==> config.mk <==
export PLATFORM = asap7
export DESIGN_NAME = seq_mul_shift_add
export DESIGN_NICKNAME = d
export VERILOG_FILES = /design/src/rtl/seq_mul_shift_add.sv
export SDC_FILE = /design/constraint.sdc
export NUM_CORES = 1
export LEC_CHECK = 0
export CORE_MARGIN = 0.5
export CORE_UTILIZATION = 40
export CORNER = WC
export CTS_CLUSTER_SIZE = 12
export DETAILED_ROUTE_END_ITERATION = 16
export DONT_BUFFER_PORTS = 1
export PLACE_DENSITY = 0.6
export SYNTH_ARGS = -nofsm -noshare
export SYNTH_HDL_FRONTEND = slang
export SYNTH_SLANG_ARGS = --single-unit
==> constraint.sdc <==
# times in ps, capacitances in fF
create_clock -name i_clk -period 2670 [get_ports i_clk]
set_input_delay 534 -clock i_clk [delete_from_list [all_inputs] [get_ports i_clk]]
set_output_delay 534 -clock i_clk [all_outputs]
set_load 2 [all_outputs]
==> src/rtl/seq_mul_shift_add.sv <==
// -----------------------------------------------------------------------------
// seq_mul_shift_add
//   Multi-cycle shift-and-add multiplier for the MUL/MULHU datapath. One partial
//   product per cycle is folded into the high half of a 2*WIDTH accumulator
//   through a WIDTH-bit ripple adder, then the accumulator shifts right by one.
//   A request accepted at edge N presents its product (o_valid) at edge N+WIDTH.
//
//   Optional build macro:
//     SEQ_MUL_SIGNED_EN - operands are two's complement. Magnitudes are
//                         multiplied and the sign is applied on the final write.
//
// Ports:
//   i_clk     clock, rising edge
//   i_rst_n   asynchronous active-low reset
//   i_start   request valid, operands on i_data_a / i_data_b
//   o_ready   idle, request can be accepted
//   i_data_a  multiplicand   [WIDTH-1:0]
//   i_data_b  multiplier     [WIDTH-1:0]
//   o_data    product {hi,lo} [2*WIDTH-1:0]
//   o_valid   o_data holds a completed product
//   i_ready   consumer accepts o_data
//   o_busy    multiplication in progress
// -----------------------------------------------------------------------------
module seq_mul_shift_add #(
  parameter int WIDTH = 32
) (
  input  logic                 i_clk,
  input  logic                 i_rst_n,
  input  logic                 i_start,
  output logic                 o_ready,
  input  logic [WIDTH-1:0]     i_data_a,
  input  logic [WIDTH-1:0]     i_data_b,
  output logic [2*WIDTH-1:0]   o_data,
  output logic                 o_valid,
  input  logic                 i_ready,
  output logic                 o_busy
);

  localparam int CW = $clog2(WIDTH);

  typedef enum logic [1:0] {
    IDLE = 2'd0,
    CALC = 2'd1,
    DONE = 2'd2
  } state_t;

  state_t             state, state_next;
  logic [2*WIDTH-1:0] acc;
  logic [WIDTH-1:0]   mcand;
  logic [CW-1:0]      count;

  logic [WIDTH-1:0]   addend;
  logic [WIDTH-1:0]   sum;
  logic               carry_out;
  logic [2*WIDTH-1:0] acc_next;
  logic [2*WIDTH-1:0] result;
  logic [WIDTH-1:0]   a_load;
  logic [WIDTH-1:0]   b_load;
  logic               last_step;

  assign last_step = (count == CW'(WIDTH - 1));

  // Ripple adder of full-adder cells: high half of the accumulator plus the
  // gated multiplicand. Bit 0 has no carry-in, so it degenerates to a half adder.
  assign addend = acc[0] ? mcand : '0;

  always_comb begin
    logic c;
    // NOTE: every combinational output gets a value before any branch/loop so
    // no path leaves it unassigned; otherwise a latch is inferred.
    sum = '0;
    c   = 1'b0;
    for (int i = 0; i < WIDTH; i++) begin
      sum[i] = acc[WIDTH + i] ^ addend[i] ^ c;
      c      = (acc[WIDTH + i] & addend[i]) | (c & (acc[WIDTH + i] ^ addend[i]));
    end
    carry_out = c;
  end

  // Carry enters the MSB while the low half shifts out the consumed multiplier bit.
  assign acc_next = {carry_out, sum, acc[WIDTH-1:1]};

`ifdef SEQ_MUL_SIGNED_EN
  logic neg;

  // Magnitudes; the most-negative value maps to 2^(WIDTH-1), which fits unsigned.
  assign a_load = i_data_a[WIDTH-1] ? (~i_data_a + 1'b1) : i_data_a;
  assign b_load = i_data_b[WIDTH-1] ? (~i_data_b + 1'b1) : i_data_b;
  assign result = neg ? (~acc_next + 1'b1) : acc_next;

  always_ff @(posedge i_clk or negedge i_rst_n) begin
    if (!i_rst_n) begin
      neg <= 1'b0;
    end else if (state == IDLE && i_start) begin
      neg <= i_data_a[WIDTH-1] ^ i_data_b[WIDTH-1];
    end
  end
`else
  assign a_load = i_data_a;
  assign b_load = i_data_b;
  assign result = acc_next;
`endif

  // State register
  always_ff @(posedge i_clk or negedge i_rst_n) begin
    if (!i_rst_n) begin
      state <= IDLE;
    end else begin
      // NOTE: sequential state uses non-blocking assignments so every register
      // samples pre-edge values, independent of statement order.
      state <= state_next;
    end
  end

  // Next-state logic
  always_comb begin
    state_next = state;
    case (state)
      IDLE:    if (i_start)   state_next = CALC;
      CALC:    if (last_step) state_next = DONE;
      DONE:    if (i_ready)   state_next = IDLE;
      default:                state_next = IDLE;
    endcase
  end

  // Datapath
  always_ff @(posedge i_clk or negedge i_rst_n) begin
    if (!i_rst_n) begin
      acc    <= '0;
      mcand  <= '0;
      count  <= '0;
      o_data <= '0;
    end else begin
      case (state)
        IDLE: begin
          if (i_start) begin
            mcand <= a_load;
            acc   <= {{WIDTH{1'b0}}, b_load};
            count <= '0;
          end
        end
        CALC: begin
          acc   <= acc_next;
          count <= count + 1'b1;
          if (last_step) o_data <= result;
        end
        default: ;
      endcase
    end
  end

  assign o_ready = (state == IDLE);
  assign o_busy  = (state == CALC);
  assign o_valid = (state == DONE);

endmodule
==> asap7_excerpts/config.mk <==
# From asap7/config.mk (excerpt)
# A value set with ?= is a default, which the design's own settings replace.
export DONT_USE_CELLS          = *x1p*_ASAP7* *xp*_ASAP7*
export DONT_USE_CELLS          += SDF* ICG*
export IO_PLACER_H             ?= M4
export IO_PLACER_V             ?= M5
export MIN_ROUTING_LAYER       ?= M2
export MIN_CLK_ROUTING_LAYER   ?= M4
export MAX_ROUTING_LAYER       ?= M7
==> asap7_excerpts/tech.lef <==
# From asap7/lef/asap7_tech_1x_201209.lef (excerpt)
LAYER M2
  TYPE ROUTING ;
  DIRECTION HORIZONTAL ;
  WIDTH 0.018 ;
  PITCH 0.045 0.036 ;
END M2
LAYER M3
  TYPE ROUTING ;
  DIRECTION VERTICAL ;
  PITCH 0.036 ;
  WIDTH 0.018 ;
END M3
LAYER M4
  TYPE ROUTING ;
  DIRECTION HORIZONTAL ;
  PITCH 0.048 ;
  WIDTH 0.024 ;
END M4
LAYER M5
  TYPE ROUTING ;
  DIRECTION VERTICAL ;
  PITCH 0.048 ;
  WIDTH 0.024 ;
END M5
LAYER M6
  TYPE ROUTING ;
  DIRECTION HORIZONTAL ;
  PITCH 0.064 ;
  WIDTH 0.032 ;
END M6
LAYER M7
  TYPE ROUTING ;
  DIRECTION VERTICAL ;
  PITCH 0.064 ;
  WIDTH 0.032 ;
  TYPE ROUTING ;
  DIRECTION VERTICAL ;
END M7
# From asap7/lef/asap7sc7p5t_28_R_1x_220121a.lef (excerpt)
SITE asap7sc7p5t
  CLASS CORE ;
  SIZE 0.054 BY 0.270 ;
END asap7sc7p5t
==> asap7_excerpts/setRC.tcl <==
# From asap7/setRC.tcl (excerpt)
# Resistance in kohm and capacitance in fF, per um of wire. Final timing uses extracted values instead.
set_layer_rc -layer M2 -resistance 4.62311E-02 -capacitance 1.84542E-01
set_layer_rc -layer M3 -resistance 3.63251E-02 -capacitance 1.53955E-01
set_layer_rc -layer M4 -resistance 2.03083E-02 -capacitance 1.89434E-01
set_layer_rc -layer M5 -resistance 1.93005E-02 -capacitance 1.71593E-01
set_layer_rc -layer M6 -resistance 1.18619E-02 -capacitance 1.76146E-01
set_layer_rc -layer M7 -resistance 1.25311E-02 -capacitance 1.47030E-01
set_wire_rc -signal -resistance 3.23151E-02 -capacitance 1.73323E-01
set_wire_rc -clock -resistance 5.13971E-02 -capacitance 1.44549E-01
==> asap7_excerpts/cells.lib <==
/* Parts of the Liberty data used for synthesis and timing (excerpt, values as in the source).
   Cells: for some kinds of gate, the type with the most total area after synthesis of the first
   run. It also covers part of the worst setup path after layout of the first run. Delay tables are
   given for some arcs of that path, cut to the rows and columns near its slews and loads. Of an
   arc's conditions, only those that set its delay on the path are kept. Units and nominal
   conditions, the same in each file, are given once. Everything else is left out. */
/* asap7/lib/NLDM/asap7sc7p5t_AO_RVT_SS_nldm_211120.lib.gz */
library (asap7sc7p5t_AO_RVT_SS_nldm_211120) {
  delay_model : table_lookup;
  capacitive_load_unit (1,ff);
  leakage_power_unit : "1pW";
  time_unit : "1ps";
  voltage_unit : "1V";
  nom_temperature : 100;
  nom_voltage : 0.63;
  operating_conditions (PVT_0P63V_100C) {
    process : 1;
    temperature : 100;
    voltage : 0.63;
  }
  lu_table_template (delay_template_7x7_x1) {
    variable_1 : input_net_transition;
    variable_2 : total_output_net_capacitance;
  }
  cell (AO21x1_ASAP7_75t_R) {
    area : 0.08748;
    pin (Y) {
      direction : output;
      function : "(A1 * A2) + (B)";
      timing () {
        related_pin : "B";
        timing_sense : positive_unate;
        timing_type : combinational;
        when : "(!A1 * A2)";
        cell_rise (delay_template_7x7_x1) {
          index_1 ("20, 40");
          index_2 ("0.72, 1.44");
          values ( \
            "25.0036, 29.9268", \
            "30.6768, 35.6699" \
          );
        }
      }
    }
    pin (A1) {
      direction : input;
      capacitance : 0.514506;
    }
    pin (A2) {
      direction : input;
      capacitance : 0.528252;
    }
    pin (B) {
      direction : input;
      capacitance : 0.529141;
    }
  }
}
/* asap7/lib/NLDM/asap7sc7p5t_INVBUF_RVT_SS_nldm_220122.lib.gz */
library (asap7sc7p5t_INVBUF_RVT_SS_nldm_211120) {
  lu_table_template (delay_template_7x7_x1) {
    variable_1 : input_net_transition;
    variable_2 : total_output_net_capacitance;
  }
  cell (INVx1_ASAP7_75t_R) {
    area : 0.04374;
    leakage_power () {
      value : 707.158;
    }
    pin (Y) {
      direction : output;
      function : "!A";
      timing () {
        related_pin : "A";
        timing_sense : negative_unate;
        timing_type : combinational;
        cell_fall (delay_template_7x7_x1) {
          index_1 ("20, 40, 80");
          index_2 ("0.72, 1.44, 2.88");
          values ( \
            "13.3213, 17.2632, 24.2587", \
            "17.9629, 23.5335, 31.9242", \
            "24.2246, 32.2549, 44.0278" \
          );
        }
      }
    }
    pin (A) {
      direction : input;
      capacitance : 0.578766;
    }
  }
}
/* asap7/lib/NLDM/asap7sc7p5t_OA_RVT_SS_nldm_211120.lib.gz */
library (asap7sc7p5t_OA_RVT_SS_nldm_211120) {
  cell (OA21x2_ASAP7_75t_R) {
    area : 0.10206;
    leakage_power () {
      value : 2495.68;
    }
    pin (Y) {
      direction : output;
      function : "(A1 * B) + (A2 * B)";
    }
    pin (A1) {
      direction : input;
      capacitance : 0.513005;
    }
    pin (A2) {
      direction : input;
      capacitance : 0.542924;
    }
    pin (B) {
      direction : input;
      capacitance : 0.531608;
    }
  }
}
/* asap7/lib/NLDM/asap7sc7p5t_SEQ_RVT_SS_nldm_220123.lib */
library (asap7sc7p5t_SEQ_RVT_SS_nldm_220123) {
  lu_table_template (delay_template_7x7) {
    variable_1 : input_net_transition;
    variable_2 : total_output_net_capacitance;
  }
  cell (DFFASRHQNx1_ASAP7_75t_R) {
    area : 0.37908;
    leakage_power () {
      value : 4004.39;
    }
    pin (QN) {
      direction : output;
      function : "IQN";
      timing () {
        related_pin : "CLK";
        timing_sense : non_unate;
        timing_type : rising_edge;
        cell_rise (delay_template_7x7) {
          index_1 ("10, 20, 40, 80");
          index_2 ("2.88, 5.76, 11.52");
          values ( \
            "98.8772, 121.191, 159.987", \
            "102.605, 124.919, 163.711", \
            "109.524, 131.846, 170.7", \
            "120.426, 142.748, 181.592" \
          );
        }
      }
    }
    pin (CLK) {
      direction : input;
      capacitance : 0.433982;
    }
    pin (D) {
      direction : input;
      capacitance : 0.527811;
    }
    pin (RESETN) {
      direction : input;
      capacitance : 0.704025;
    }
    pin (SETN) {
      direction : input;
      capacitance : 1.02641;
    }
    ff (IQN,IQNN) {
      clear : "!SETN";
      clocked_on : "CLK";
      next_state : "!D";
      preset : "!RESETN";
    }
  }
}
/* asap7/lib/NLDM/asap7sc7p5t_SIMPLE_RVT_SS_nldm_211120.lib.gz */
library (asap7sc7p5t_SIMPLE_RVT_SS_nldm_211120) {
  lu_table_template (delay_template_7x7_x1) {
    variable_1 : input_net_transition;
    variable_2 : total_output_net_capacitance;
  }
  cell (AND2x2_ASAP7_75t_R) {
    area : 0.08748;
    pin (Y) {
      direction : output;
      function : "(A * B)";
      timing () {
        related_pin : "A";
        timing_sense : positive_unate;
        timing_type : combinational;
        cell_rise (delay_template_7x7_x1) {
          index_1 ("40, 80, 160");
          index_2 ("1.44, 2.88, 5.76");
          values ( \
            "37.2507, 42.8406, 52.8431", \
            "44.7784, 50.621, 60.8046", \
            "55.4536, 61.563, 71.9783" \
          );
        }
      }
    }
    pin (A) {
      direction : input;
      capacitance : 0.447496;
    }
    pin (B) {
      direction : input;
      capacitance : 0.490388;
    }
  }
  cell (FAx1_ASAP7_75t_R) {
    area : 0.20412;
    leakage_power () {
      value : 2874.07;
    }
    pin (CON) {
      direction : output;
      function : "(!A * !B) + (!A * !CI) + (!B * !CI)";
      timing () {
        related_pin : "CI";
        timing_sense : negative_unate;
        timing_type : combinational;
        when : "(!A * B)";
        cell_rise (delay_template_7x7_x1) {
          index_1 ("10, 20, 40");
          index_2 ("0.72, 1.44");
          values ( \
            "29.31, 38.8267", \
            "32.0129, 41.5366", \
            "38.159, 47.5405" \
          );
        }
      }
    }
    pin (SN) {
      direction : output;
      function : "(A * B * !CI) + (A * !B * CI) + (!A * B * CI) + (!A * !B * !CI)";
    }
    pin (A) {
      direction : input;
      capacitance : 1.68142;
    }
    pin (B) {
      direction : input;
      capacitance : 1.83977;
    }
    pin (CI) {
      direction : input;
      capacitance : 1.3961;
    }
  }
}
# Word-level counts from Yosys, hierarchy flattened
# Index checks and enable logic that the tools add are counted.
[totals] ff_bits=167
[classes] bitwise=157 n_eq_ne=6 muxes=9 addsub=1 n_reduce_logical=6
[op_table] cell="$pmux W64 S2" n=1
[op_table] cell="$mux W64" n=1
[op_table] cell="$and A1 B1 Y1" n=63
[op_table] cell="$xor A1 B1 Y1" n=63
[op_table] cell="$mux W32" n=1
[op_table] cell="$or A1 B1 Y1" n=31
[op_table] cell="$pmux W5 S2" n=1
[op_table] cell="$mux W2" n=3
[op_table] cell="$pmux W2 S3" n=1
[op_table] cell="$reduce_and A2 Y1" n=3
[op_table] cell="$add A5 B1 Y5 const B" n=1
[op_table] cell="$eq A5 B5 Y1 const B" n=1
[op_table] cell="$mux W5" n=1
[op_table] cell="$ne A2 B1 Y1 const B" n=2
[op_table] cell="$reduce_and A3 Y1" n=1
[op_table] cell="$eq A2 B1 Y1 const B" n=1
[op_table] cell="$eq A2 B2 Y1 const B" n=1
[op_table] cell="$logic_not A2 Y1" n=1
[op_table] cell="$ne A2 B2 Y1 const B" n=1
[op_table] cell="$reduce_bool A2 Y1" n=1

# Depth between registers and ports, before layout
# Gate-level depths: netlist of the first run.
[depth] word_depth=65 ltp_mapped=65 mapped_depth_nobuf=64

# Least setup slack after synthesis of the first run
# OpenSTA, ideal clock, no wires.
[synth_path] path_type="register to register" start="register acc[0]" end="register acc[62]" setup_slack_ps=502.9 path_buffers=3 stages_incl_launch_ff=66 period_less_slack_ps=2167.1 setup_time_ps=33.3 arrival_time_ps=2133.9 cell_sequence="DFFASRHQNx1 BUFx2 BUFx2 NOR2x1 FAx1 INVx1 FAx1 INVx1 FAx1 INVx1 FAx1 INVx1 FAx1 INVx1 FAx1 INVx1 FAx1 INVx1 [30 not listed] FAx1 INVx1 FAx1 INVx1 FAx1 INVx1 FAx1 INVx1 FAx1 INVx1 FAx1 INVx1 FAx1 INVx1 FAx1 FAx1 AO32x1 BUFx2"
[synth_between] elab_chain_len=64 elab_cells_between_ends=125 classes_between="mux (2); bitwise (123)"
[synth_lines] element="start, declared" line="48" text="logic [2*WIDTH-1:0] acc;"
[synth_lines] element="start signal, assigned" line="138" text="acc <= {{WIDTH{1'b0}}, b_load};"
[synth_lines] element="start signal, assigned" line="143" text="acc <= acc_next;"
[synth_lines] element="$mux W32 *" line="65" text="assign addend = acc[0] ? mcand : '0;"
[synth_lines] element="$and A1 B1 Y1 or $xor A1 B1 Y1 (tied branches)" line="75" text="c = (acc[WIDTH + i] & addend[i]) | (c & (acc[WIDTH + i] ^ addend[i]));"
[synth_lines] element="$and A1 B1 Y1" line="75"
[synth_lines] element="$or A1 B1 Y1" line="75"
[synth_lines] element="$and A1 B1 Y1" line="75"
[synth_lines] element="$or A1 B1 Y1" line="75"
[synth_lines] element="$and A1 B1 Y1" line="75"
[synth_lines] element="$or A1 B1 Y1" line="75"
[synth_lines] element="[49 not listed]"
[synth_lines] element="$or A1 B1 Y1" line="75"
[synth_lines] element="$and A1 B1 Y1" line="75"
[synth_lines] element="$or A1 B1 Y1" line="75"
[synth_lines] element="$and A1 B1 Y1" line="75"
[synth_lines] element="$or A1 B1 Y1" line="75"
[synth_lines] element="$xor A1 B1 Y1 *" line="74" text="sum[i] = acc[WIDTH + i] ^ addend[i] ^ c;"
[synth_lines] element="named net acc_next[62]" line="55" text="logic [2*WIDTH-1:0] acc_next;"
[synth_lines] element="$pmux W64 S2 *" line="134" text="case (state)"
# The timed path passes the listed nets; every way through them passes the cells marked *.
# A chain may end at the register's enable or synchronous reset.

# Final worst setup path of the first run
[layout_path] start="register acc[0]" end="register o_data[62]"
[layout_between] elab_chain_len=63 elab_cells_between_ends=124 classes_between="mux (1); bitwise (123)"
[layout_lines] element="$mux W32 *" line="65"
[layout_lines] element="$and A1 B1 Y1 or $xor A1 B1 Y1 (tied branches)" line="75"
[layout_lines] element="$and A1 B1 Y1" line="75"
[layout_lines] element="$or A1 B1 Y1" line="75"
[layout_lines] element="$and A1 B1 Y1" line="75"
[layout_lines] element="$or A1 B1 Y1" line="75"
[layout_lines] element="$and A1 B1 Y1" line="75"
[layout_lines] element="$or A1 B1 Y1" line="75"
[layout_lines] element="[48 not listed]"
[layout_lines] element="$and A1 B1 Y1" line="75"
[layout_lines] element="$or A1 B1 Y1" line="75"
[layout_lines] element="$and A1 B1 Y1" line="75"
[layout_lines] element="$or A1 B1 Y1" line="75"
[layout_lines] element="$and A1 B1 Y1" line="75"
[layout_lines] element="$or A1 B1 Y1" line="75"
[layout_lines] element="$xor A1 B1 Y1 *" line="74"
[layout_lines] element="named net acc_next[62]" line="55"
[layout_lines] element="end signal, assigned" line="145" text="if (last_step) o_data <= result;"
[layout_lines] element="end, declared" line="33" text="output logic [2*WIDTH-1:0] o_data,"
# Marks and branches as above.

# Use of the excerpt's cells after synthesis of the first run
[synth_cell_usage] lib_cell="DFFASRHQNx1" n=167 area_um2=63.306
[synth_cell_usage] lib_cell="INVx1" n=161 area_um2=7.042
[synth_cell_usage] lib_cell="OA21x2" n=65 area_um2=6.634
[synth_cell_usage] lib_cell="FAx1" n=31 area_um2=6.328
[synth_cell_usage] lib_cell="AO21x1" n=38 area_um2=3.324
[synth_cell_usage] lib_cell="AND2x2" n=6 area_um2=0.525
[synth_cell_usage] lib_cell="other types (19)" n=325 area_um2=32.091
[synth_cell_usage] lib_cell="all cells" n=793 area_um2=119.250

# Cell delays on the worst setup path of the routed design of the first run
# With extracted wires. A load is pins plus wire; the timer also models wire resistance, so a delay can differ from the table's value at that load.
[layout_launch] path_type="register to register" launch_clk_at_ps=123.5
[layout_arcs] lib_cell="DFFASRHQNx1" pins="CLK -> QN" edge_in_out="rise -> rise" wire_delay_in_ps=0.0 input_slew_ps=23.0 output_load_fF=8.41 cell_delay_ps=143.4 out_arrival_ps=266.9
[layout_arcs] lib_cell="OR3x1" pins="B -> Y" edge_in_out="rise -> rise" wire_delay_in_ps=0.5 input_slew_ps=141.6 output_load_fF=1.14 cell_delay_ps=50.2 out_arrival_ps=317.6
[layout_arcs] lib_cell="INVx1" pins="A -> Y" edge_in_out="rise -> fall" wire_delay_in_ps=0.1 input_slew_ps=24.0 output_load_fF=1.46 cell_delay_ps=18.6 out_arrival_ps=336.2
[layout_arcs] lib_cell="FAx1" pins="CI -> CON" edge_in_out="fall -> rise" wire_delay_in_ps=0.1 input_slew_ps=20.4 output_load_fF=0.63 cell_delay_ps=30.9 out_arrival_ps=367.2
[layout_arcs] lib_cell="INVx1" pins="A -> Y" edge_in_out="rise -> fall" wire_delay_in_ps=0.0 input_slew_ps=57.9 output_load_fF=1.47 cell_delay_ps=27.6 out_arrival_ps=394.8
[layout_arcs] lib_cell="FAx1" pins="CI -> CON" edge_in_out="fall -> rise" wire_delay_in_ps=0.1 input_slew_ps=28.9 output_load_fF=0.62 cell_delay_ps=33.4 out_arrival_ps=428.4
[layout_arcs] lib_cell="INVx1" pins="A -> Y" edge_in_out="rise -> fall" wire_delay_in_ps=0.0 input_slew_ps=57.4 output_load_fF=1.45 cell_delay_ps=27.4 out_arrival_ps=455.8
[layout_arcs] lib_cell="FAx1" pins="CI -> CON" edge_in_out="fall -> rise" wire_delay_in_ps=0.1 input_slew_ps=28.7 output_load_fF=0.60 cell_delay_ps=33.1 out_arrival_ps=489.0
[layout_arcs] lib_cell="INVx1" pins="A -> Y" edge_in_out="rise -> fall" wire_delay_in_ps=0.0 input_slew_ps=57.2 output_load_fF=1.44 cell_delay_ps=27.2 out_arrival_ps=516.2
[layout_arcs] lib_cell="FAx1" pins="CI -> CON" edge_in_out="fall -> rise" wire_delay_in_ps=0.1 input_slew_ps=28.5 output_load_fF=0.63 cell_delay_ps=33.4 out_arrival_ps=549.7
[layout_arcs] lib_cell="INVx1" pins="A -> Y" edge_in_out="rise -> fall" wire_delay_in_ps=0.0 input_slew_ps=57.8 output_load_fF=1.44 cell_delay_ps=27.3 out_arrival_ps=577.1
[layout_arcs] lib_cell="FAx1" pins="CI -> CON" edge_in_out="fall -> rise" wire_delay_in_ps=0.1 input_slew_ps=28.6 output_load_fF=0.63 cell_delay_ps=33.4 out_arrival_ps=610.6
[layout_arcs] lib_cell="[41 not listed]"
[layout_arcs] lib_cell="FAx1" pins="CI -> CON" edge_in_out="fall -> rise" wire_delay_in_ps=0.1 input_slew_ps=28.8 output_load_fF=0.61 cell_delay_ps=33.3 out_arrival_ps=1909.1
[layout_arcs] lib_cell="INVx1" pins="A -> Y" edge_in_out="rise -> fall" wire_delay_in_ps=0.0 input_slew_ps=58.3 output_load_fF=1.48 cell_delay_ps=27.8 out_arrival_ps=1936.9
[layout_arcs] lib_cell="FAx1" pins="CI -> CON" edge_in_out="fall -> rise" wire_delay_in_ps=0.1 input_slew_ps=29.2 output_load_fF=0.69 cell_delay_ps=34.5 out_arrival_ps=1971.5
[layout_arcs] lib_cell="INVx1" pins="A -> Y" edge_in_out="rise -> fall" wire_delay_in_ps=0.0 input_slew_ps=60.5 output_load_fF=1.89 cell_delay_ps=31.1 out_arrival_ps=2002.7
[layout_arcs] lib_cell="FAx1" pins="B -> CON" edge_in_out="fall -> rise" wire_delay_in_ps=0.1 input_slew_ps=34.1 output_load_fF=0.61 cell_delay_ps=38.0 out_arrival_ps=2040.8
[layout_arcs] lib_cell="INVx1" pins="A -> Y" edge_in_out="rise -> fall" wire_delay_in_ps=0.0 input_slew_ps=58.7 output_load_fF=1.88 cell_delay_ps=30.6 out_arrival_ps=2071.5
[layout_arcs] lib_cell="FAx1" pins="B -> CON" edge_in_out="fall -> rise" wire_delay_in_ps=0.1 input_slew_ps=33.6 output_load_fF=0.60 cell_delay_ps=37.8 out_arrival_ps=2109.4
[layout_arcs] lib_cell="INVx1" pins="A -> Y" edge_in_out="rise -> fall" wire_delay_in_ps=0.0 input_slew_ps=58.4 output_load_fF=1.97 cell_delay_ps=31.1 out_arrival_ps=2140.5
[layout_arcs] lib_cell="FAx1" pins="B -> CON" edge_in_out="fall -> rise" wire_delay_in_ps=0.1 input_slew_ps=34.3 output_load_fF=1.97 cell_delay_ps=56.0 out_arrival_ps=2196.6
[layout_arcs] lib_cell="FAx1" pins="B -> SN" edge_in_out="rise -> rise" wire_delay_in_ps=0.2 input_slew_ps=88.9 output_load_fF=1.05 cell_delay_ps=84.6 out_arrival_ps=2281.4
[layout_arcs] lib_cell="AND2x2" pins="A -> Y" edge_in_out="rise -> rise" wire_delay_in_ps=0.1 input_slew_ps=74.5 output_load_fF=0.60 cell_delay_ps=40.3 out_arrival_ps=2321.8
[layout_arcs] lib_cell="AO21x1" pins="B -> Y" edge_in_out="rise -> rise" wire_delay_in_ps=0.0 input_slew_ps=20.1 output_load_fF=0.65 cell_delay_ps=24.5 out_arrival_ps=2346.4
[layout_capture] arrival_time_ps=2346.4 required_ps=2763.4 setup_slack_ps=417.0

==> results_dict.tcl, run 1 <==
set metrics [dict create \
    grt.overflow.total 0 \
    num_io_pins 135 \
    routed-via-count 7045 \
    layout_common_cells "167 x DFFASRHQNx1_ASAP7_75t_R, 167 x TIEHIx1_ASAP7_75t_R, 161 x INVx1_ASAP7_75t_R" \
    critPathMaxStageDelay_ps 143 \
    slowest_stage "DFFASRHQNx1_ASAP7_75t_R" \
    synth_top_area_share_pct 53.1 \
    vdd.ir_drop.worst_v 0.000806 \
    synth_area_leader_cell "DFFASRHQNx1_ASAP7_75t_R" \
    post-cts-setup-buffer-count 0 \
    fp.coreArea_um2 293 \
    clock_tree.buffer_depth 2 \
    globalplace.congestion 0.509 \
    worstSetupEndpointType "register" \
    yosys_register_bits 167 \
    post_cts_hold_buffer_count 0 \
    numPlacedInstances 1043 \
    synth_sequential_area_ratio_pct 53.1 \
    maxClockFrequency_mhz 444 \
    layout-drive-gt1-share_pct 15.9 \
    leakage_nw 1020 \
    viasPerCell 6.55 \
    placement.cell_area_um2 127 \
    count_of_fill_cells_added_during_filler_insertion 1516 \
    cts_max_level 4 \
    later_pin_clock_latency_in_the_skew_report_ps 126 \
    worstSetupStartpointType "register" \
    fin_cells 1075 \
    final.setup.tns_ps 0 \
    worst-setup-path-type "reg -> reg" \
    period_needed_ps 2253 \
    crit_buf_inv 30 \
    violations "slew limit" \
    fin_ws_ps 417 \
    finalInstanceArea_um2 132 \
    dpl_worst_slack_ps 399 \
    cts.root.buffer_cell "BUFx4_ASAP7_75t_R" \
    fp.dieW_um 18.3 \
    diodes 0 \
    setup_repair_after_global_routing_missed_its_margin "false" \
    timing.critical_path.required_ps 2763 \
    buffer_ports.inserted 0 \
    die_area_um2 334 \
    max_slew.worst_pin.slew_ps 395 \
    timing.final.hold_violations 0 \
    avgRoutedWirePerCell_um 1.93 \
    hold_path.class "reg -> reg" \
    fp.dieH_um 18.3 \
    final-max-slew-violation-count 77 \
    postCtsResizedCells 0 \
    critPathTopFamily "adder cells" \
    cts_tree "done" \
    route.detailed.drc 0 \
    cell_count_after_synthesis 793 \
    clk_pin_slew_worst_paths_ps 23 \
    area_growth_syn_to_layout_pct 10.7 \
    worstPathArrival_ps 2346 \
    initial_core_util_pct 40.7 \
    tritoncts.num_buffers 17 \
    clock_sinks 167 \
    firstDrtPassIters 4 \
    grt_use_total_pct 7.80 \
    utilization_pct 45.1 \
    crit_top_cell "FAx1_ASAP7_75t_R" \
    ant_nets 0 \
    totalWireLength_um 2070 \
    synthTopCellsByArea "DFFASRHQNx1_ASAP7_75t_R 53%, INVx1_ASAP7_75t_R 5.9%, OA21x2_ASAP7_75t_R 5.6%, FAx1_ASAP7_75t_R 5.3%, NOR2x1_ASAP7_75t_R 4.8%" \
    finalPower_mw 0.341 \
    maximum_number_of_pins_on_one_net_before_global_route_repair 168 \
    first_global_vias 6479 \
    period_share_pct 84.4 \
    finClkSkew_ps 8.89 \
    drv_cap 0 \
    placement_rows 63 \
    slew_headroom_pct -23.6 \
    initial_drc_count 137 \
    synth.cell_area_um2 119 \
    synth_warnings 1 \
    final_nets 1035 \
    synth_area_per_inst_um2 0.150 \
    critical_path_peak_fanout 9 \
    detailed_place_hpwl_um 1380 \
    power_density_nw_per_um2 2580 \
    yosys.cell_types.count 25 \
    setup_viol_count_final 0 \
    first_pass_grt_wire_length_um 3380 \
    final.hold.worst_slack_ps 83.3 \
    outcome "complete, but fails checks" \
]
==> registers in the layout, indices dropped and copies added, names as in the netlist <==
| name | flops |
|---|---|
| count | 5 |
| o_data | 64 |
| state | 2 |
| mcand | 32 |
| acc | 64 |
==> report_power, final <==
part | internal (mW) | total (mW) | switching [mW]
registers | 0.108 | 0.129 | 0.0209
logic | 0.0736 | 0.162 | 0.0874
clock network | 0.0292 | 0.0504 | 0.0211
total | 0.211 | 0.341 | 0.129
==> cells in the mapped netlist <==
| cell type | n |
|---|---|
| AND3x1_ASAP7_75t_R | 2 |
| INVx2_ASAP7_75t_R | 3 |
| OA21x2_ASAP7_75t_R | 65 |
| NOR3x2_ASAP7_75t_R | 1 |
| FAx1_ASAP7_75t_R | 31 |
| AO32x1_ASAP7_75t_R | 4 |
| NOR2x1_ASAP7_75t_R | 65 |
| NAND2x2_ASAP7_75t_R | 1 |
| OR3x1_ASAP7_75t_R | 33 |
| AO21x1_ASAP7_75t_R | 38 |
| BUFx6f_ASAP7_75t_R | 1 |
| OAI21x1_ASAP7_75t_R | 4 |
| INVx1_ASAP7_75t_R | 161 |
| AND2x2_ASAP7_75t_R | 6 |
| OA211x2_ASAP7_75t_R | 32 |
| BUFx3_ASAP7_75t_R | 11 |
| AOI21x1_ASAP7_75t_R | 32 |
| DFFASRHQNx1_ASAP7_75t_R | 167 |
| OR2x2_ASAP7_75t_R | 2 |
| OR4x1_ASAP7_75t_R | 1 |
| BUFx2_ASAP7_75t_R | 35 |
| BUFx4f_ASAP7_75t_R | 4 |
| OAI22x1_ASAP7_75t_R | 30 |
| NAND2x1_ASAP7_75t_R | 63 |
| TIEHIx1_ASAP7_75t_R | 1 |
==> worst paths after layout <==
| kind | slack (ps) | endpoint | cells after the start | start |
|---|---|---|---|---|
| worst min register to register | 83 | acc[50] | 1 | acc[50] |
| max in group asynchronous | 2152 | acc[47] | 0 | i_rst_n |
| worst max-delay path | 417 | o_data[62] | 64 | acc[0] |
| min in group asynchronous | 378 | o_data[21] | 0 | i_rst_n |
| worst max register to register | 417 | o_data[62] | 64 | acc[0] |
| worst min-delay path | 83 | acc[50] | 1 | acc[50] |
==> area by class of cell <==
type                            instances  area [um2]  share of cell area (%)
Tap cell                              126        3.67                    2.78
Multi-Input combinational cell        410        44.6                    33.7
Inverter                              164        7.22                    5.47
Clock inverter                          5       0.379                   0.287
Tie cell                              167        7.30                    5.53
Sequential cell                       167        63.3                    47.9
Clock buffer                           27        4.83                    3.66
Timing Repair Buffer                    9       0.773                   0.585
==> cells by family (layout without fill, tap and decap cells) <==
family / after synthesis / in the layout / share of synthesized area, %
buf+inv: 215 / 205 / 9.51
compound gates: 205 / 205 / 19.1
simple gates: 174 / 174 / 13.0
flops: 167 / 167 / 53.1
fa+ha+maj: 31 / 31 / 5.31
other cells: 1 / 167 / 0.0367
==> routing by layer <==
layer | up-vias | global-route usage (%) | routed length (um)
M1 | 2543 | - | -
M2 | 4091 | 19.3 | 863
M3 | 335 | 14.6 | 984
M4 | 76 | 2.92 | 169
M5 | 0 | 1.78 | 53
M6 | 0 | 0 | 0
M7 | - | 0 | 0
Power figures use the tool's default switching activity.
==> inputs of run 2 (changes only) <==
Clock period 2670 ps to 2320 ps, I/O delays scaled along.
==> results_dict.tcl, run 2 (synthesis gave the netlist of run 1 again) <==
set metrics [dict create \
    power_report.internal_total_mw 0.240 \
    worstSetupStartpointType "register" \
    numPlacedInstances 1044 \
    routed-via-count 6967 \
    avgRoutedWirePerCell_um 1.91 \
    worst-setup-path-type "reg -> reg" \
    slowest_stage "DFFASRHQNx1_ASAP7_75t_R" \
    multi_input_area_um2 44.6 \
    critical_path_peak_fanout 3 \
    initial_core_util_pct 40.7 \
    ant_nets 0 \
    cts.root.buffer_cell "BUFx4_ASAP7_75t_R" \
    detailed_place_hpwl_um 1370 \
    utilization_pct 45.0 \
    m4RoutedLength_um 186 \
    area_growth_syn_to_layout_pct 10.7 \
    cts_max_level 4 \
    worstPathArrival_ps 2270 \
    fp.dieW_um 18.3 \
    maximum_number_of_pins_on_one_net_before_global_route_repair 168 \
    fin_ws_ps 141 \
    viasPerCell 6.47 \
    period_needed_ps 2179 \
    diodes 0 \
    num_io_pins 135 \
    p_sw_share_pct 38.5 \
    comb_power_share_pct 47.9 \
    period_share_pct 93.9 \
    timing.critical_path.required_ps 2411 \
    grt_use_total_pct 7.90 \
    post_cts_hold_buffer_count 0 \
    fin_cells 1077 \
    hold_path.class "reg -> reg" \
    outcome "finished, final reports clean" \
    finClkSkew_ps 9.61 \
    dpl_worst_slack_ps 112 \
    detail_route.wirelength.m2_um 828 \
    totalWireLength_um 2060 \
    initial_drc_count 193 \
    tritoncts.num_buffers 17 \
    globalplace.congestion 0.509 \
    first_global_vias 6567 \
    first_pass_grt_wire_length_um 3410 \
    clockPowerShare_pct 14.4 \
    grt.overflow.total 0 \
    timing.final.hold_violations 0 \
    critPathTopFamily "adder cells" \
    power.sequential.fraction_pct 37.7 \
    layout_top_registers "acc x64, o_data x64, mcand x32" \
    count_of_fill_cells_added_during_filler_insertion 1490 \
    max_slew.worst_pin.slew_ps 285 \
    finalPower_mw 0.391 \
    final-max-slew-violation-count 0 \
    final_nets 1037 \
    crit_top_cell "FAx1_ASAP7_75t_R" \
    critPathMaxStageDelay_ps 104 \
    worstSetupEndpointType "register" \
    firstDrtPassIters 3 \
    layout_common_cells "167 x DFFASRHQNx1_ASAP7_75t_R, 167 x TIEHIx1_ASAP7_75t_R, 161 x INVx1_ASAP7_75t_R" \
    setup_viol_count_final 0 \
    clk_pin_slew_worst_paths_ps 24 \
    reg2reg_setup_slack_ps 141 \
    setup_repair_after_global_routing_missed_its_margin "false" \
    crit_buf_inv 30 \
    leakage_nw 1020 \
    m3WireLength_um 993 \
    later_pin_clock_latency_in_the_skew_report_ps 126 \
    cts_tree "done" \
    layout-drive-gt1-share_pct 16.1 \
    route.detailed.drc 0 \
    vdd.ir_drop.worst_v 0.00107 \
    clock_sinks 167 \
    netSwitchingPower_mw 0.150 \
    layout.area.seq_um2 63.3 \
    clock_tree.buffer_depth 2 \
    power_density_nw_per_um2 2960 \
    maxClockFrequency_mhz 459 \
    drv_cap 0 \
    slew_headroom_pct 11.0 \
    fp.coreArea_um2 293 \
    buffer_ports.inserted 0 \
    placement_rows 63 \
    fp.dieH_um 18.3 \
    die_area_um2 334 \
    final.setup.tns_ps 0 \
]
[run 2: power groups by stage]
stage	clock [mW]	combinational, mW	sequential, mW
finish	0.0563	0.187	0.148
global route	0.0595	0.199	0.150
CTS	0.0575	0.189	0.148
detailed placement	0	0.189	0.149
global placement	0	0.187	0.149
floorplan	0	0.176	0.146
[run 2: per-layer routing]
layer  share of wire [%]  up-vias  track usage, %
M1                     -     2547               -
M2                    40     3996            18.9
M3                    48      350            15.1
M4                   9.0       74            3.16
M5                   2.5        0            1.78
M6                     0        0               0
M7                     0        -               0
[run 2: stage by stage]
stage	instance area, um2	hold slack (ps)
floorplan	127	81.3
global placement	127	83.3
detailed placement	127	83.4
CTS	132	83.8
global route	132	86.8
finish	132	83.4
[run 2: path summary, 6_finish.rpt]
check                        start          to  cells after the start
setup reg to reg           acc[32]  o_data[62]                     64
hold reg to reg            acc[59]     acc[59]                      1
setup / recovery           acc[32]  o_data[62]                     64
max in group asynchronous  i_rst_n   mcand[23]                      0
min in group asynchronous  i_rst_n  o_data[21]                      0
hold / removal             acc[59]     acc[59]                      1
[run 2: cell type report]
cell class              instances  area share [%]
tie cells                     167            5.53
repair buffers                 11           0.674
clock buffers                  23            3.21
well taps                     126            2.78
multi-input cells             410            33.8
clock inverters                 9           0.608
inverters                     164            5.47
flip-flops and latches        167            48.0
[run 2: worst reg2reg max path: cells and delay by family, from the launching register on]
kind | cells | stage delay (ps)
compound gates | 1 | 24
fa+ha+maj | 31 | 1114
buf+inv | 30 | 823
flops | 1 | 104
simple gates | 2 | 81
[run 2: what timing repair did]
item | in CTS | in global routing
resized for setup | 0 | 0
endpoints found under the setup margin | 0 | 1
setup buffers | 0 | 1
==> inputs of run 3 (changes only) <==
Settings changed: CORE_UTILIZATION 40 to 35, PLACE_DENSITY 0.6 to 0.54.
==> results_dict.tcl, run 3 (synthesis gave the netlist of run 1 again) <==
set metrics [dict create \
    period_share_pct 94.2 \
    first_global_vias 6418 \
    cts_tree "done" \
    outcome "finished, final reports clean" \
    critPathLaunch "acc[0]" \
    detailed_place_hpwl_um 1410 \
    worst-setup-path-type "reg -> reg" \
    clk_pin_slew_worst_paths_ps 24 \
    ant_nets 0 \
    firstDrtPassIters 2 \
    tritoncts.num_buffers 17 \
    later_pin_clock_latency_in_the_skew_report_ps 126 \
    grt_use_total_pct 7.09 \
    hold_path.class "reg -> reg" \
    initial_drc_count 192 \
    r2r.worst_path.cells 64 \
    reg2reg_setup_slack_ps 134 \
    final_nets 1040 \
    area_growth_syn_to_layout_pct 11.2 \
    timing.rr.end "o_data[62]" \
    finalInstanceArea_um2 133 \
    r2r-start "acc[0]" \
    slew_headroom_pct 1.87 \
    final-max-slew-violation-count 0 \
    grt.overflow.total 0 \
    slowest_stage "DFFASRHQNx1_ASAP7_75t_R" \
    critical_path_peak_fanout 5 \
    worstPathArrival_ps 2278 \
    globalplace.congestion 0.515 \
    setup_viol_count_final 0 \
    avgRoutedWirePerCell_um 1.97 \
    initial_core_util_pct 35.3 \
    viasPerCell 6.48 \
    leakage_nw 1030 \
    layout-drive-gt1-share_pct 16.1 \
    maximum_number_of_pins_on_one_net_before_global_route_repair 168 \
    max_slew.worst_pin.slew_ps 314 \
    route.detailed.drc 0 \
    placement.cell_area_um2 127 \
    finClkSkew_ps 8.90 \
    dpl_worst_slack_ps 77.6 \
    fin_ws_ps 134 \
    num_io_pins 135 \
    m4RoutedLength_um 186 \
    clock_sinks 167 \
    critPathMaxStageDelay_ps 110 \
    worst_setup_endpoint "o_data[62]" \
    crit_top_cell "FAx1_ASAP7_75t_R" \
    first_pass_grt_wire_length_um 3440 \
    worstSetupEndpointType "register" \
    maxClockFrequency_mhz 457 \
    utilization_pct 39.2 \
    timing.final.hold_violations 0 \
    detail_route.wirelength.m2_um 904 \
    fp.dieH_um 19.5 \
    numPlacedInstances 1054 \
    postCtsResizedCells 0 \
    power_density_nw_per_um2 2960 \
    fp.coreArea_um2 338 \
    buffer_ports.inserted 0 \
    fin_cells 1087 \
    die_area_um2 379 \
    placement_rows 68 \
    routed-via-count 7047 \
    fp.dieW_um 19.5 \
    timing.critical_path.required_ps 2413 \
    totalWireLength_um 2150 \
    final.setup.tns_ps 0 \
    diodes 0 \
    drv_cap 0 \
    vdd.ir_drop.worst_v 0.000621 \
    layout_top_registers "acc x64, o_data x64, mcand x32" \
    period_needed_ps 2186 \
    setup_repair_after_global_routing_missed_its_margin "true" \
    m3WireLength_um 995 \
    cts_max_level 4 \
    worstSetupStartpointType "register" \
    post_cts_hold_buffer_count 0 \
    layout_common_cells "167 x DFFASRHQNx1_ASAP7_75t_R, 167 x TIEHIx1_ASAP7_75t_R, 161 x INVx1_ASAP7_75t_R" \
    cts.root.buffer_cell "BUFx4_ASAP7_75t_R" \
    clock_tree.buffer_depth 2 \
]
==> run 3: changes by cell type in the layout (fill, tap and decap cells not counted), sizes merged <==
cell,before,now
INV,173,170
BUF,34,37
==> run 3: power by group <==
part | switching, mW | internal (mW)
Clock | 0.0242 | 0.0309
Combinational | 0.103 | 0.0857
Sequential | 0.0233 | 0.124
==> run 3: layer usage <==
layer	up-vias	global-route usage [%]	part of all wire (%)
M1	2550	-	-
M2	4082	17.6	42
M3	343	12.7	46
M4	72	2.96	8.7
M5	0	1.95	2.7
M6	0	0	0
M7	-	0	0
==> run 3: worst min-delay path by stage <==
stage,start,slack (ps),to,depth (start not counted)
after floorplan,acc[33],81,acc[33],1
after global placement,acc[60],83,acc[60],1
after detailed placement,acc[56],83,acc[56],1
after CTS,acc[54],84,acc[54],1
after global routing,acc[50],86,acc[50],1
final,acc[54],84,acc[54],1
==> run 3: stage by stage <==
stage / total power [mW] / hold slack, ps
after floorplan: 0.322 / 81.3
after global placement: 0.338 / 83.3
after detailed placement: 0.338 / 83.4
after CTS: 0.394 / 84.4
after global routing: 0.410 / 86.0
final: 0.392 / 83.9
==> run 3: worst max-delay path: cells and delay by family, from the launching register on <==
family          cells  cell delay, ps
compound gates      1              23
fa+ha+maj          31            1110
buf+inv            30             827
flops               1             110
simple gates        2              79
==> run 3: area by class of cell <==
type                       count  area (um2)
fill                        1686         205
sequential                   167        63.3
multi-input combinational    410        44.6
tie                          167        7.30
inverter                     164        7.22
clock buffer                  23        4.33
tap                          136        3.97
timing repair buffer          14        1.47
clock inverter                 6       0.481
==> run 3: repair_timing <==
action / CTS / global route
setup endpoints to repair: 0 / 3
setup buffers: 0 / 3
endpoints found under the hold margin: 0 / 0
